### src/rtl/uart_tx_engine.sv
// UART transmit engine: 8N1/8O1/8E1 framing, LSB first,
// bit period chosen per frame from four baud divisors.
module uart_tx_engine #(
  parameter int unsigned DIV_B0 = 5208,
  parameter int unsigned DIV_B1 = 2604,
  parameter int unsigned DIV_B2 = 1302,
  parameter int unsigned DIV_B3 = 434,
  parameter int unsigned CNT_W  = 16
) (
  input  logic       PCLK,
  input  logic       PRESETn,
  input  logic       send,
  input  logic [7:0] DATA_TX,
  input  logic [1:0] parity_type,
  input  logic [1:0] baud_rate,
  output logic       TX,
  output logic       tx_active_flag,
  output logic       tx_done_flag
);

  typedef enum logic [2:0] {
    IDLE,
    START,
    DATA,
    PARITY,
    STOP
  } state_t;

  state_t           state, state_n;
  logic [CNT_W-1:0] cnt, cnt_n;
  logic [CNT_W-1:0] div_l, div_l_n, div_sel;
  logic [2:0]       idx, idx_n;
  logic [7:0]       shift_reg, shift_n;
  logic [1:0]       par_l, par_l_n;
  logic             par_bit, par_bit_n;
  logic             par_en;
  logic             send_d;
  logic             start;
  logic             bit_end;
  logic             tx_n;
  logic             done_n;

  always_comb begin
    div_sel = CNT_W'(DIV_B0);
    unique case (1'b1)
      baud_rate == 2'b01: div_sel = CNT_W'(DIV_B1);
      baud_rate == 2'b10: div_sel = CNT_W'(DIV_B2);
      baud_rate == 2'b11: div_sel = CNT_W'(DIV_B3);
      default:            div_sel = CNT_W'(DIV_B0);
    endcase
  end

  assign start   = send & ~send_d & (state == IDLE);
  assign bit_end = (cnt == div_l - 1'b1);
  assign par_en  = ^par_l;

  always_comb begin
    state_n   = state;
    cnt_n     = cnt;
    idx_n     = idx;
    shift_n   = shift_reg;
    div_l_n   = div_l;
    par_l_n   = par_l;
    par_bit_n = par_bit;
    done_n    = tx_done_flag;
    if (start) begin
      state_n   = START;
      cnt_n     = '0;
      idx_n     = '0;
      shift_n   = DATA_TX;
      div_l_n   = div_sel;
      par_l_n   = parity_type;
      par_bit_n = (parity_type == 2'b01) ? ~^DATA_TX : ^DATA_TX;
      done_n    = 1'b0;
    end else if (state != IDLE) begin
      if (!bit_end) begin
        cnt_n = cnt + 1'b1;
      end else begin
        cnt_n = '0;
        unique case (state)
          START: state_n = DATA;
          DATA: begin
            shift_n = shift_reg >> 1;
            idx_n   = idx + 1'b1;
            if (idx == 3'd7) begin
              state_n = par_en ? PARITY : STOP;
            end
          end
          PARITY: state_n = STOP;
          STOP: begin
            state_n = IDLE;
            done_n  = 1'b1;
          end
          default: state_n = IDLE;
        endcase
      end
    end
  end

  // Line level is registered from the next state, so TX has no input path.
  always_comb begin
    tx_n = 1'b1;
    unique case (state_n)
      START:   tx_n = 1'b0;
      DATA:    tx_n = shift_n[0];
      PARITY:  tx_n = par_bit_n;
      default: tx_n = 1'b1;
    endcase
  end

  always_ff @(posedge PCLK or negedge PRESETn) begin
    if (!PRESETn) begin
      state          <= IDLE;
      cnt            <= '0;
      idx            <= '0;
      shift_reg      <= '0;
      div_l          <= '0;
      par_l          <= '0;
      par_bit        <= 1'b0;
      send_d         <= 1'b0;
      TX             <= 1'b1;
      tx_active_flag <= 1'b0;
      tx_done_flag   <= 1'b0;
    end else begin
      state          <= state_n;
      cnt            <= cnt_n;
      idx            <= idx_n;
      shift_reg      <= shift_n;
      div_l          <= div_l_n;
      par_l          <= par_l_n;
      par_bit        <= par_bit_n;
      send_d         <= send;
      TX             <= tx_n;
      tx_active_flag <= (state_n != IDLE);
      tx_done_flag   <= done_n;
    end
  end

endmodule

### config.mk
export PLATFORM = asap7
export DESIGN_NAME = uart_tx_engine
export DESIGN_NICKNAME = d
export VERILOG_FILES = /design/src/rtl/uart_tx_engine.sv
export SDC_FILE = /design/constraint.sdc
export NUM_CORES = 1
export LEC_CHECK = 0
export BUFFER_PORTS_ARGS = -buffer_cell BUFx2_ASAP7_75t_R
export CAP_MARGIN = 20
export CORE_AREA = 2 2 12.2 12.4
export CORNER = BC
export DETAILED_ROUTE_END_ITERATION = 10
export DIE_AREA = 0 0 14.2 14.4
export GPL_ROUTABILITY_DRIVEN = 1
export HOLD_SLACK_MARGIN = 10.0
export SETUP_SLACK_MARGIN = 15.0
export SLEW_MARGIN = 15
export SYNTH_ARGS = -nofsm -noshare
export SYNTH_HDL_FRONTEND = slang
export SYNTH_SLANG_ARGS = --single-unit
### constraint.sdc
# times in ps, capacitances in fF
create_clock -name PCLK -period 296 [get_ports PCLK]
set_clock_uncertainty 10 [all_clocks]
set_input_delay 88.8 -clock PCLK [delete_from_list [all_inputs] [get_ports PCLK]]
set_output_delay 88.8 -clock PCLK [all_outputs]
set_load 2 [all_outputs]
# Word level (Yosys, flattened, before mapping)
# Index checks and enable logic that the tools add are counted.
# totals
register_bits	53
input_bits	15
out_inout_bits	3
wordCells	68
# classes
add_sub_neg	3
eq_ne	13
mux	25
bitwise_logic	3
reduce_logical	12
# ops
operator	count
16-bit 2-to-1 mux	3
13-bit one-hot mux with 3 select lines	1
8-bit 2-to-1 mux	4
3-bit 2-to-1 mux	9
16-bit by 1-bit adder with 16-bit output (second input constant)	1
16-bit equality test	1
16-bit by 1-bit subtractor with 16-bit output (second input constant)	1
3-bit by 2-bit equality test with 1-bit output (second input constant)	4
3-bit one-hot mux with 3 select lines	1
2-bit nonzero test	4
8-bit XNOR reduction	1
8-bit parity	1
3-bit by 1-bit equality test with 1-bit output (second input constant)	2
3-bit equality test (second input constant)	2
1-bit 2-to-1 mux	6
3-bit AND reduction	2
3-bit nonzero test	2
2-bit by 1-bit equality test with 1-bit output (second input constant)	2
2-bit equality test (second input constant)	2
3-bit by 1-bit adder with 3-bit output (second input constant)	1
3-bit logical NOT	1
1-bit one-hot mux with 3 select lines	1
1-bit bitwise AND	2
2-bit parity	1
1-bit inverter	1

# Longest topological paths before layout
# Gate-level depths: netlist (run 1).
# logic_depth
depth_word	9
depth_mapped	10
ltp_nobuf	9

# Worst setup path after synthesis (run 1)
# No wires, ideal clock.
# synth_timing
kind	input port to flip-flop
from	input send
to	register cnt[12]
setup_time_ps	14.6
arrival_time_ps	276.6
required_time_ps	271.4
path_slack_ps	-5.2
path_stages	8
n_path_buf	0
cell_sequence	NAND2x1 AO21x2 OR3x1 OR3x1 OR3x1 OR3x1 XOR2x2 AND2x4
# synth_between
elab_chain_cells	3
elab_cells_between_ends	4
classes_between	mux: 1; bitwise: 2; reduce/logical: 1
# synth_lines
item	line_no	rtl
start, declared	12	input logic send,
1-bit bitwise AND * (2 in a row)	53	assign start = send & ~send_d & (state == IDLE);
16-bit 2-to-1 mux or 2-bit nonzero test (tied branches)	-	
end signal, assigned	126	cnt <= cnt_n;
end, declared	30	logic [CNT_W-1:0] cnt, cnt_n;
# Mark *: on every way between the ends. The rest lies on a longest branch, timed or not.
# A chain may end at the register's enable or synchronous reset.

# Worst setup path in the final report (run 1)
# layout_timing
from	register div_l[4]
to	register idx[2]
# layout_between
elab_chain_cells	4
# layout_lines
item	line_no	rtl
start, declared	31	logic [CNT_W-1:0] div_l, div_l_n, div_sel;
start signal, assigned	129	div_l <= div_l_n;
16-bit by 1-bit subtractor with 16-bit output	54	assign bit_end = (cnt == div_l - 1'b1);
16-bit equality test	54	
2-bit nonzero test (no line)	-	
3-bit AND reduction (no line)	-	
end signal, assigned	127	idx <= idx_n;
end, declared	32	logic [2:0] idx, idx_n;
# Every way passes these cells.

==> results of run 1 <==
per-layer routing:
| metal | up-vias | wire length (µm) | GRT usage [%] |
|---|---|---|---|
| M7 | - | 0 | 0 |
| M6 | 0 | 0 | 0 |
| M5 | 0 | 19 | 1.34 |
| M4 | 16 | 42 | 1.47 |
| M3 | 83 | 322 | 7.52 |
| M2 | 1443 | 301 | 10.2 |
| M1 | 1030 | - | - |
worst paths after layout:
check,endpoint,slack [ps],cells after the start,start
max,idx[2],20,8,div_l[4]
min,shift_reg[7],37,2,shift_reg[7]
max reg2reg,idx[2],20,8,div_l[4]
min reg2reg,shift_reg[7],37,2,shift_reg[7]
max in group asynchronous,cnt[10],171,2,PRESETn
min in group asynchronous,shift_reg[3],43,1,PRESETn
repair_timing:
item / CTS / global route
hold buffers: 0 / 0
endpoints found under the setup margin: 0 / 2
endpoints found under the hold margin: 0 / 0
setup buffers: 0 / 10
cells in the mapped netlist:
| library cell | n |
|---|---|
| AOI21x1 | 5 |
| NOR2x1 | 8 |
| AO22x1 | 7 |
| TIEHIx1 | 1 |
| NOR2x2 | 1 |
| NAND2x1 | 16 |
| INVx1 | 28 |
| DFFASRHQNx1 | 46 |
| OAI22x1 | 1 |
| AND3x2 | 1 |
| AND3x4 | 1 |
| NAND3x1 | 2 |
| AND3x1 | 23 |
| XNOR2x2 | 13 |
| BUFx3 | 1 |
| XOR2x2 | 12 |
| AO33x2 | 1 |
| AO21x2 | 4 |
| AND4x1 | 3 |
| OAI21x1 | 5 |
| OR4x1 | 2 |
| OR2x2 | 7 |
| AND5x2 | 1 |
| INVx3 | 1 |
| AND4x2 | 1 |
| OR3x2 | 2 |
| AND2x4 | 1 |
| OA211x2 | 7 |
| XNOR2x1 | 2 |
| OR3x1 | 10 |
| BUFx6f | 3 |
| AOI211x1 | 1 |
| AND2x2 | 9 |
| BUFx2 | 5 |
| NOR3x1 | 2 |
| AO21x1 | 19 |
| OA21x2 | 11 |
| XOR2x1 | 1 |
| OR5x1 | 3 |
| AO31x2 | 1 |
placed cells by master (no fill, tap or decap), types with 8 or more instances in the layout:
cell type	instances
AND3x1	23
XOR2x2	12
NAND2x1	15
OR3x1	10
TIEHIx1	46
BUFx2	23
OA21x2	11
NOR2x1	8
XNOR2x2	13
AO21x1	19
BUFx3	24
AND2x2	9
INVx1	28
DFFASRHQNx1	46
worst max-delay path: cells and delay by family (launching register included):
family	cells	cell delay, ps
flip-flops	1	55
AO/OA/AOI/OAI	1	20
AND/OR/NAND/NOR	5	135
XOR/XNOR	2	41
through the flow:
step                total power (µW)  instances  hold slack, ps  instance area [µm²]  setup slack (ps)
finish                          1060        427            36.6                 47.6              19.9
global route                    1100        427            32.8                 47.6              15.8
CTS                             1040        417            35.1                 46.7              16.0
detailed placement               906        409            35.4                 45.9              7.50
global placement                 901        409            35.2                 45.9              8.99
floorplan                        834        313            34.2                 42.1             0.836
layout make-up:
cell class	instances	area (µm²)
tie cells	46	2.01
well taps	74	2.16
multi-input cells	183	20.5
fillers	542	53.3
repair buffers	41	3.34
inverters	29	1.30
flip-flops and latches	46	17.4
clock buffers	8	0.846
report_power, final:
group	internal (µW)	switching, µW	total (µW)
clock network	65.3	73.7	139
logic	307	227	534
registers	314	73.0	387
kinds of logic (layout without fill, tap and decap cells):
kind of cell | after synthesis | in the layout | synth area share [%]
AND/OR/NAND/NOR | 93 | 93 | 22.7
other | 1 | 46 | 0.109
AO/OA/AOI/OAI | 62 | 62 | 16.9
XOR/XNOR | 28 | 28 | 11.3
buffers and inverters | 38 | 78 | 5.45
flip-flops | 46 | 46 | 43.5
==> results.cfg, run 1 <==
[status]
outcome = completed

[synth]
synth.ff_latch_count = 46
synth_top_area_share_pct = 43.5
synthesis_warnings = 1
netlist-cell-type-count = 40
synth.area.top_cells = DFFASRHQNx1 (43%), XNOR2x2 (5.2%), AND3x1 (5.0%)
synth_sequential_area_ratio_pct = 43.5
synth.cell_area_um2 = 40.1
netlist_instances = 268
syn_area_per_cell_um2 = 0.150
synth.largest_area_cell = DFFASRHQNx1

[place]
place_congestion = 0.547
dp_hpwl_um = 540
port_buffers = 17

[cts]
post_cts_resized = 0
worst_setup_hold_path_clk_slew_ps = 30
h_tree_depth_reported_by_cts = 2
clk-insertion-delay-late_ps = 41
cts_num_sinks = 46
max-clock-path-buffers = 2
cts_root_buf = BUFx2
tritoncts = done
numCtsBuffers = 5

[power]
ir_worst_vdd_mv = 5.90
p_per_area_nw_per_um2 = 22300
power.leakage_uw = 0.0253

[global_routing]
track_usage_pct = 4.18
global_route_wire_length_before_repair_um = 1120
first_global_vias = 2316
globalRouteOverflowTotal = 0
grt_start_max_net_pins = 26

[layout]
number_of_flip_flops_in_the_largest_register = 16
final_net_count = 367
layout.core_utilization_pct = 47.2
synthToLayoutAreaGrowth_pct = 18.7
diodes = 0
drive_gt1_share_pct = 35.1

[floorplan]
rows = 37
die_w_um = 14.2
num_io_pins = 18
die_y_um = 14.4
floorplan.core_area_um2 = 101
floorplan.die_area_um2 = 204
floorplan.initialDensity_pct = 39.7

[route]
via_count = 2572
antenna_violating_nets_post_route = 0
drt-initial-drc-count = 88
route.detailed.drc = 0
via_count_normalized_by_instance_count = 6.02
first_pass_iters = 4
route.detailed.wl_per_inst_um = 1.60
postRouteWirelength_um = 685

[setup_path]
crit_chain = AND4x1 > AO21x1 > XOR2x1 > AND5x2 > AND3x4 > AND3x1 > XNOR2x2 > AND2x2
crit_required_ps = 315
signal_arrival_time_at_the_worst_endpoint_ps = 295
worstSetupPathType = register to register
critical-path-max-stage-delay_ps = 55
worstSetupStartpointType = register
crit_fanout = 9
critical-path-slowest-cell = DFFASRHQNx1
crit_path_end_kind = register

[timing]
clock.fmax_ghz = 3.62
rsz_0062_raised_after_global_routing = no
setup_tns_ps = 0
finalCritPeriodShare_pct = 93.3
worstMarginPinSlew_ps = 90.5
finalCriticalPeriod_ps = 276
setup_viol = 0
final-hold-violation-count = 0
final-max-slew-violation-count = 0
timing.max_slew.rel_slack_pct = 71.7

[worst_hold_path]
hp-class = register to register

[run]
max_cap_violations = 0
No activity file was read; power rests on OpenSTA's default activity.
==> run 2: changes to the inputs <==
--- a/config.mk
+++ b/config.mk
@@ -7,12 +7,14 @@
 export LEC_CHECK = 0
 export BUFFER_PORTS_ARGS = -buffer_cell BUFx2_ASAP7_75t_R
 export CAP_MARGIN = 20
-export CORE_AREA = 2 2 12.2 12.4
+export CORE_AREA = 2 2 10.6 10.8
 export CORNER = BC
+export CTS_BUF_LIST = BUFx4_ASAP7_75t_R BUFx8_ASAP7_75t_R
 export DETAILED_ROUTE_END_ITERATION = 10
-export DIE_AREA = 0 0 14.2 14.4
+export DIE_AREA = 0 0 12.6 12.8
 export GPL_ROUTABILITY_DRIVEN = 1
 export HOLD_SLACK_MARGIN = 10.0
+export PLACE_DENSITY = 0.78
 export SETUP_SLACK_MARGIN = 15.0
 export SLEW_MARGIN = 15
 export SYNTH_ARGS = -nofsm -noshare
==> results.cfg, run 2 (same netlist as run 1, synthesis figures left out) <==
[timing]
final-max-slew-violation-count = 0
clock.fmax_ghz = 3.65
worstMarginPinSlew_ps = 133
rsz_0062_raised_after_global_routing = no
finalCriticalPeriod_ps = 274
setup_viol = 0
hold_slack_ps = 37.1
setup_tns_ps = 0
timing.max_slew.rel_slack_pct = 58.4
final-hold-violation-count = 0
finalCritPeriodShare_pct = 92.6
postLayoutSetupSlackWorst_ps = 21.8

[layout]
diodes = 0
number_of_flip_flops_in_the_largest_register = 16
layout.cells.most_common_list = DFFASRHQNx1 (46), TIEHIx1 (46), INVx1 (28)
fin_area_um2 = 47.0
drive_gt1_share_pct = 35.1
synthToLayoutAreaGrowth_pct = 17.3
final_net_count = 364

[setup_path]
reg2regPathDepth = 9
critical_path.reg2reg.startpoint = div_l[2]
crit_required_ps = 316
worstSetupStartpointType = register
signal_arrival_time_at_the_worst_endpoint_ps = 294
crit_path_end_kind = register
worstSetupPathType = register to register
crit_fanout = 7
r2r_slack_ps = 22
ff_to_ff_end = idx[2]

[route]
route.detailed.drc = 0
first_pass_iters = 4
via_count_normalized_by_instance_count = 6.34
drt-initial-drc-count = 90
route.detailed.wl_per_inst_um = 1.62
via_count = 2625
antenna_violating_nets_post_route = 0
postRouteWirelength_um = 671

[cts]
numCtsBuffers = 5
h_tree_depth_reported_by_cts = 2
post_cts_hold_buffer_count = 0
max-clock-path-buffers = 2
tritoncts = done
cts_root_buf = BUFx4
clk-insertion-delay-late_ps = 43
cts_num_sinks = 46
worst_setup_hold_path_clk_slew_ps = 21

[global_routing]
globalRouteOverflowTotal = 0
first_global_vias = 2380
global_route_wire_length_before_repair_um = 1120
track_usage_pct = 5.16
grt_start_max_net_pins = 39

[worst_hold_path]
hold_path_depth = 2
hp-class = register to register
holdCritStartpoint = shift_reg[7]
hold-path-endpoint = shift_reg[7]

[place]
dp_hpwl_um = 522
port_buffers = 17
placement.cell_area_um2 = 45.8
preCtsSetupSlack_ps = 8.91
place_congestion = 0.570

[floorplan]
die_w_um = 12.6
die_y_um = 12.8
floorplan.core_area_um2 = 73.7
rows = 32
num_io_pins = 18
floorplan.initialDensity_pct = 54.4
floorplan.die_area_um2 = 161

[status]
outcome = completed

[power]
p_per_area_nw_per_um2 = 22400
power.leakage_uw = 0.0251
ir_worst_vdd_mv = 5.64

[run]
max_cap_violations = 0
## run 2: changes by cell type in the layout (fill, tap and decap cells not counted)
cell and change:
BUFx2 -6, INVx4 +1, AND4x1 -2, BUFx3 -3
INVx2 +1, BUFx12 -1, BUFx4 +5, AND4x2 +2
## run 2: worst max-delay path, stage by stage, from the launching register on
cell and delay [ps]:
DFFASRHQNx1 48, BUFx3 21, XNOR2x2 23, AND3x1 18
OA211x2 23, AND5x2 32, AND3x4 27, AND3x1 21
XNOR2x2 21, AND2x2 14
## run 2: per-stage QoR
stage                     util (%)  cells  power [µW]
after floorplan                  -    313         834
after global placement        62.2    402         910
after detailed placement      62.2    402         918
after CTS                     63.3    410        1050
after global routing          63.8    414        1090
final                         63.8    414        1050
## run 2: final cells by class
| class | count | area (µm²) |
|---|---|---|
| clock inverters | 2 | 0.146 |
| fillers | 387 | 26.7 |
| flip-flops and latches | 46 | 17.4 |
| well taps | 64 | 1.87 |
| inverters | 29 | 1.30 |
| multi-input cells | 183 | 20.5 |
| clock buffers | 6 | 0.685 |
| tie cells | 46 | 2.01 |
| repair buffers | 38 | 3.08 |
## run 2: report_power, final
group | switching [µW] | total [µW] | leakage [µW] | internal (µW)
clock | 78.7 | 138 | 0.000631 | 59.1
sequential | 66.2 | 381 | 0.00511 | 315
combinational | 235 | 534 | 0.0194 | 298
## run 2: worst max path at each step
stage / startpoint / end / slack [ps] / cells past startpoint
finish: div_l[2] / idx[2] / 22 / 9
global route: div_l[2] / idx[2] / 16 / 9
detailed placement: send / cnt[12] / 9 / 9
floorplan: send / cnt[12] / 0.8 / 8
CTS: div_l[8] / idx[2] / 17 / 8
global placement: send / cnt[12] / 10 / 9
## run 2: metal layers
metal  global-route usage, %  vias to the layer above  wire length [µm]
M1                         -                     1022                 -
M2                      11.7                     1464               258
M3                      10.2                      124               334
M4                      1.67                       15                58
M5                      1.51                        0                18
M6                         0                        0                 0
M7                         0                        -                 0
## run 2: repair_timing
item | 4_1_cts | 5_1_grt
endpoints found under the setup margin | 0 | 1
setup buffers | 0 | 4
gates resized for setup | 0 | 2
endpoints found under the hold margin | 0 | 0
==> run 3: changes to the inputs <==
--- a/config.mk
+++ b/config.mk
@@ -5,13 +5,14 @@
 export SDC_FILE = /design/constraint.sdc
 export NUM_CORES = 1
 export LEC_CHECK = 0
+export ABC_AREA = 1
 export BUFFER_PORTS_ARGS = -buffer_cell BUFx2_ASAP7_75t_R
 export CAP_MARGIN = 20
-export CORE_AREA = 2 2 10.6 10.8
+export CORE_AREA = 2 2 11.3 11.5
 export CORNER = BC
 export CTS_BUF_LIST = BUFx4_ASAP7_75t_R BUFx8_ASAP7_75t_R
 export DETAILED_ROUTE_END_ITERATION = 10
-export DIE_AREA = 0 0 12.6 12.8
+export DIE_AREA = 0 0 13.3 13.5
 export GPL_ROUTABILITY_DRIVEN = 1
 export HOLD_SLACK_MARGIN = 10.0
 export PLACE_DENSITY = 0.78
==> results.cfg, run 3 <==
[layout]
drive_gt1_share_pct = 30.0
ff_latch_area_um2 = 17.4
number_of_flip_flops_in_the_largest_register = 16
filler_cell_count = 463
diodes = 0
multiInputGateArea_um2 = 27.0
final_net_count = 451
synthToLayoutAreaGrowth_pct = 18.1
layout.cells.most_common = INVx1
layout.cells.most_common_list = INVx1 (61), DFFASRHQNx1 (46), TIEHIx1 (46)

[setup_path]
signal_arrival_time_at_the_worst_endpoint_ps = 303
crit_fanout = 8
critical-path-slowest-cell = DFFASRHQNx1
critical_path.reg2reg.startpoint = div_l[6]
critical-path-max-stage-delay_ps = 57
worstSetupStartpointType = register
crit_chain = NAND2x1 > NOR2x2 > NAND3x2 > XOR2x1 > NAND2x1 > NOR3x2 > NAND2x2 > NOR2x2 > BUFx6f > INVx1 > OA21x2 > NOR3x1
cpLargestDelayFamily = simple AND/OR/NAND/NOR gates
worstSetupPathType = register to register
crit_path_end_kind = register
startpoint = div_l[6]
crit_buf_inv = 2
crit_required_ps = 315

[timing]
timing.max_slew.rel_slack_pct = 71.4
finalCritPeriodShare_pct = 95.8
finalCriticalPeriod_ps = 284
final-hold-violation-count = 0
postLayoutSetupSlackWorst_ps = 12.5
clock.fmax_ghz = 3.53
worstMarginPinSlew_ps = 91.5
setup_viol = 0
final-max-slew-violation-count = 0
setup_tns_ps = 0
rsz_0062_raised_after_global_routing = yes

[route]
postRouteWirelength_um = 839
first_pass_iters = 3
via_count = 3144
antenna_violating_nets_post_route = 0
via_count_normalized_by_instance_count = 6.23
route.detailed.wl_per_inst_um = 1.66
route.detailed.drc = 0
drt-initial-drc-count = 99

[synth]
synth.cell_area_um2 = 47.5
postSynth.asyncResetShare_pct = 100
netlist_instances = 347
synth_sequential_area_ratio_pct = 36.7
synth.largest_area_cell = DFFASRHQNx1
syn_area_per_cell_um2 = 0.137
synthMostInstantiatedCell = INVx1
synth.area.top_cells = DFFASRHQNx1 (37%), XOR2x2 (8.1%), NAND2x1 (6.3%)
netlist_top_cells_count = INVx1 (62), DFFASRHQNx1 (46), NAND2x1 (34)
synth_top_area_share_pct = 36.7
netlist-cell-type-count = 35
synthesis_warnings = 1
synth.ff_latch_count = 46
postSynth.topFlopCell = DFFASRHQNx1

[cts]
cts_root_buf = BUFx4
max-clock-path-buffers = 2
h_tree_depth_reported_by_cts = 2
tritoncts = done
cts_num_sinks = 46
worst_setup_hold_path_clk_slew_ps = 21
numCtsBuffers = 5
clk-insertion-delay-late_ps = 43

[floorplan]
die_w_um = 13.3
rows = 34
floorplan.die_area_um2 = 180
num_io_pins = 18
floorplan.initialDensity_pct = 56.0
die_y_um = 13.5
floorplan.core_area_um2 = 84.8

[worst_hold_path]
holdCritStartpoint = shift_reg[3]
hp-class = register to register

[place]
dp_hpwl_um = 674
preCtsSetupSlack_ps = -3.68
place_congestion = 0.581
port_buffers = 17

[global_routing]
grt_start_max_net_pins = 28
track_usage_pct = 5.81
first_global_vias = 2991
globalRouteOverflowTotal = 0
global_route_wire_length_before_repair_um = 1400

[power]
ir_worst_vdd_mv = 2.86
p_per_area_nw_per_um2 = 5760
power.leakage_uw = 0.0353

[run]
max_cap_violations = 0

[status]
outcome = completed
run 3: changes by cell type after synthesis, sizes merged, moves of 6 or more:
cell,before,now
XNOR2,15,3
INV,29,63
NAND3,2,9
NAND2,16,43
XOR2,13,27
OR2,7,0
OR3,12,2
AO21,23,14
AND3,25,15
AOI21,5,11
NOR2,9,40
OAI21,5,20
run 3: worst reg2reg max path: cells and delay by family, from the launching register on:
kind            cells  stage delay, ps
compound gates      1              18
buf+inv             2              25
xor+xnor            1              23
simple gates        8             137
flops               1              57
run 3: report_power, final:
group          switching (µW)  internal, µW  total [µW]
Combinational            17.9          14.7        32.6
Sequential             0.0591           159         159
Clock                    78.6          52.6         131
Total                    96.5           227         323
run 3: kinds of logic after synthesis:
| kind of cell | Yosys count | synth area share, % |
|---|---|---|
| and+or+nand+nor | 125 | 27.8 |
| other | 1 | 0.0921 |
| xor gates and xnor gates | 30 | 10.2 |
| DFF | 46 | 36.7 |
| buffers and inverters | 71 | 7.37 |
| AOI/OAI and AO/OA | 74 | 17.8 |
run 3: routing by layer:
layer	wire [µm]	share of wire, %	vias to the layer above	track usage, %
M5	25	3.0	0	1.34
M3	436	52	137	12.4
M1	-	-	1232	-
M6	0	0	0	0
M7	0	0	-	0
M2	311	37	1755	12.9
M4	66	7.9	20	1.42
run 3: final cells by class:
| cell class | instances | area share [%] |
|---|---|---|
| Clock inverter | 2 | 0.286 |
| Timing Repair Buffer | 45 | 7.30 |
| Clock buffer | 6 | 1.09 |
| Multi-Input combinational cell | 229 | 48.1 |
| Sequential cell | 46 | 31.1 |
| Tap cell | 68 | 3.54 |
| Inverter | 63 | 4.99 |
| Tie cell | 46 | 3.59 |
run 3: through the flow:
stage | hold WS [ps] | power [µW] | cells | utilization, % | instance area [µm²]
3_5_place_dp | 28.6 | 197 | 480 | 62.6 | 53.1
6_report | 28.8 | 323 | 505 | 66.2 | 56.1
3_3_place_gp | 28.1 | 197 | 480 | 62.6 | 53.1
5_1_grt | 30.3 | 334 | 505 | 66.2 | 56.1
4_1_cts | 28.7 | 325 | 497 | 64.9 | 55.0
2_1_floorplan | 26.9 | 185 | 392 | - | 49.6
run 3: repair_timing:
item,in CTS,in global routing
gates resized for setup,5,6
hold buffers,0,0
setup endpoints to repair,21,20
pin swaps,8,20
cloned,0,0
setup buffers,9,8
run 3: path summary, 6_finish.rpt:
check                                  to  slack [ps]  cells after the start
max                                idx[1]          12                     12
min                          shift_reg[3]          29                      1
max reg2reg                        idx[1]          12                     12
min reg2reg                  shift_reg[3]          29                      1
max in group asynchronous          cnt[2]         167                      2
min in group asynchronous  tx_active_flag          46                      1
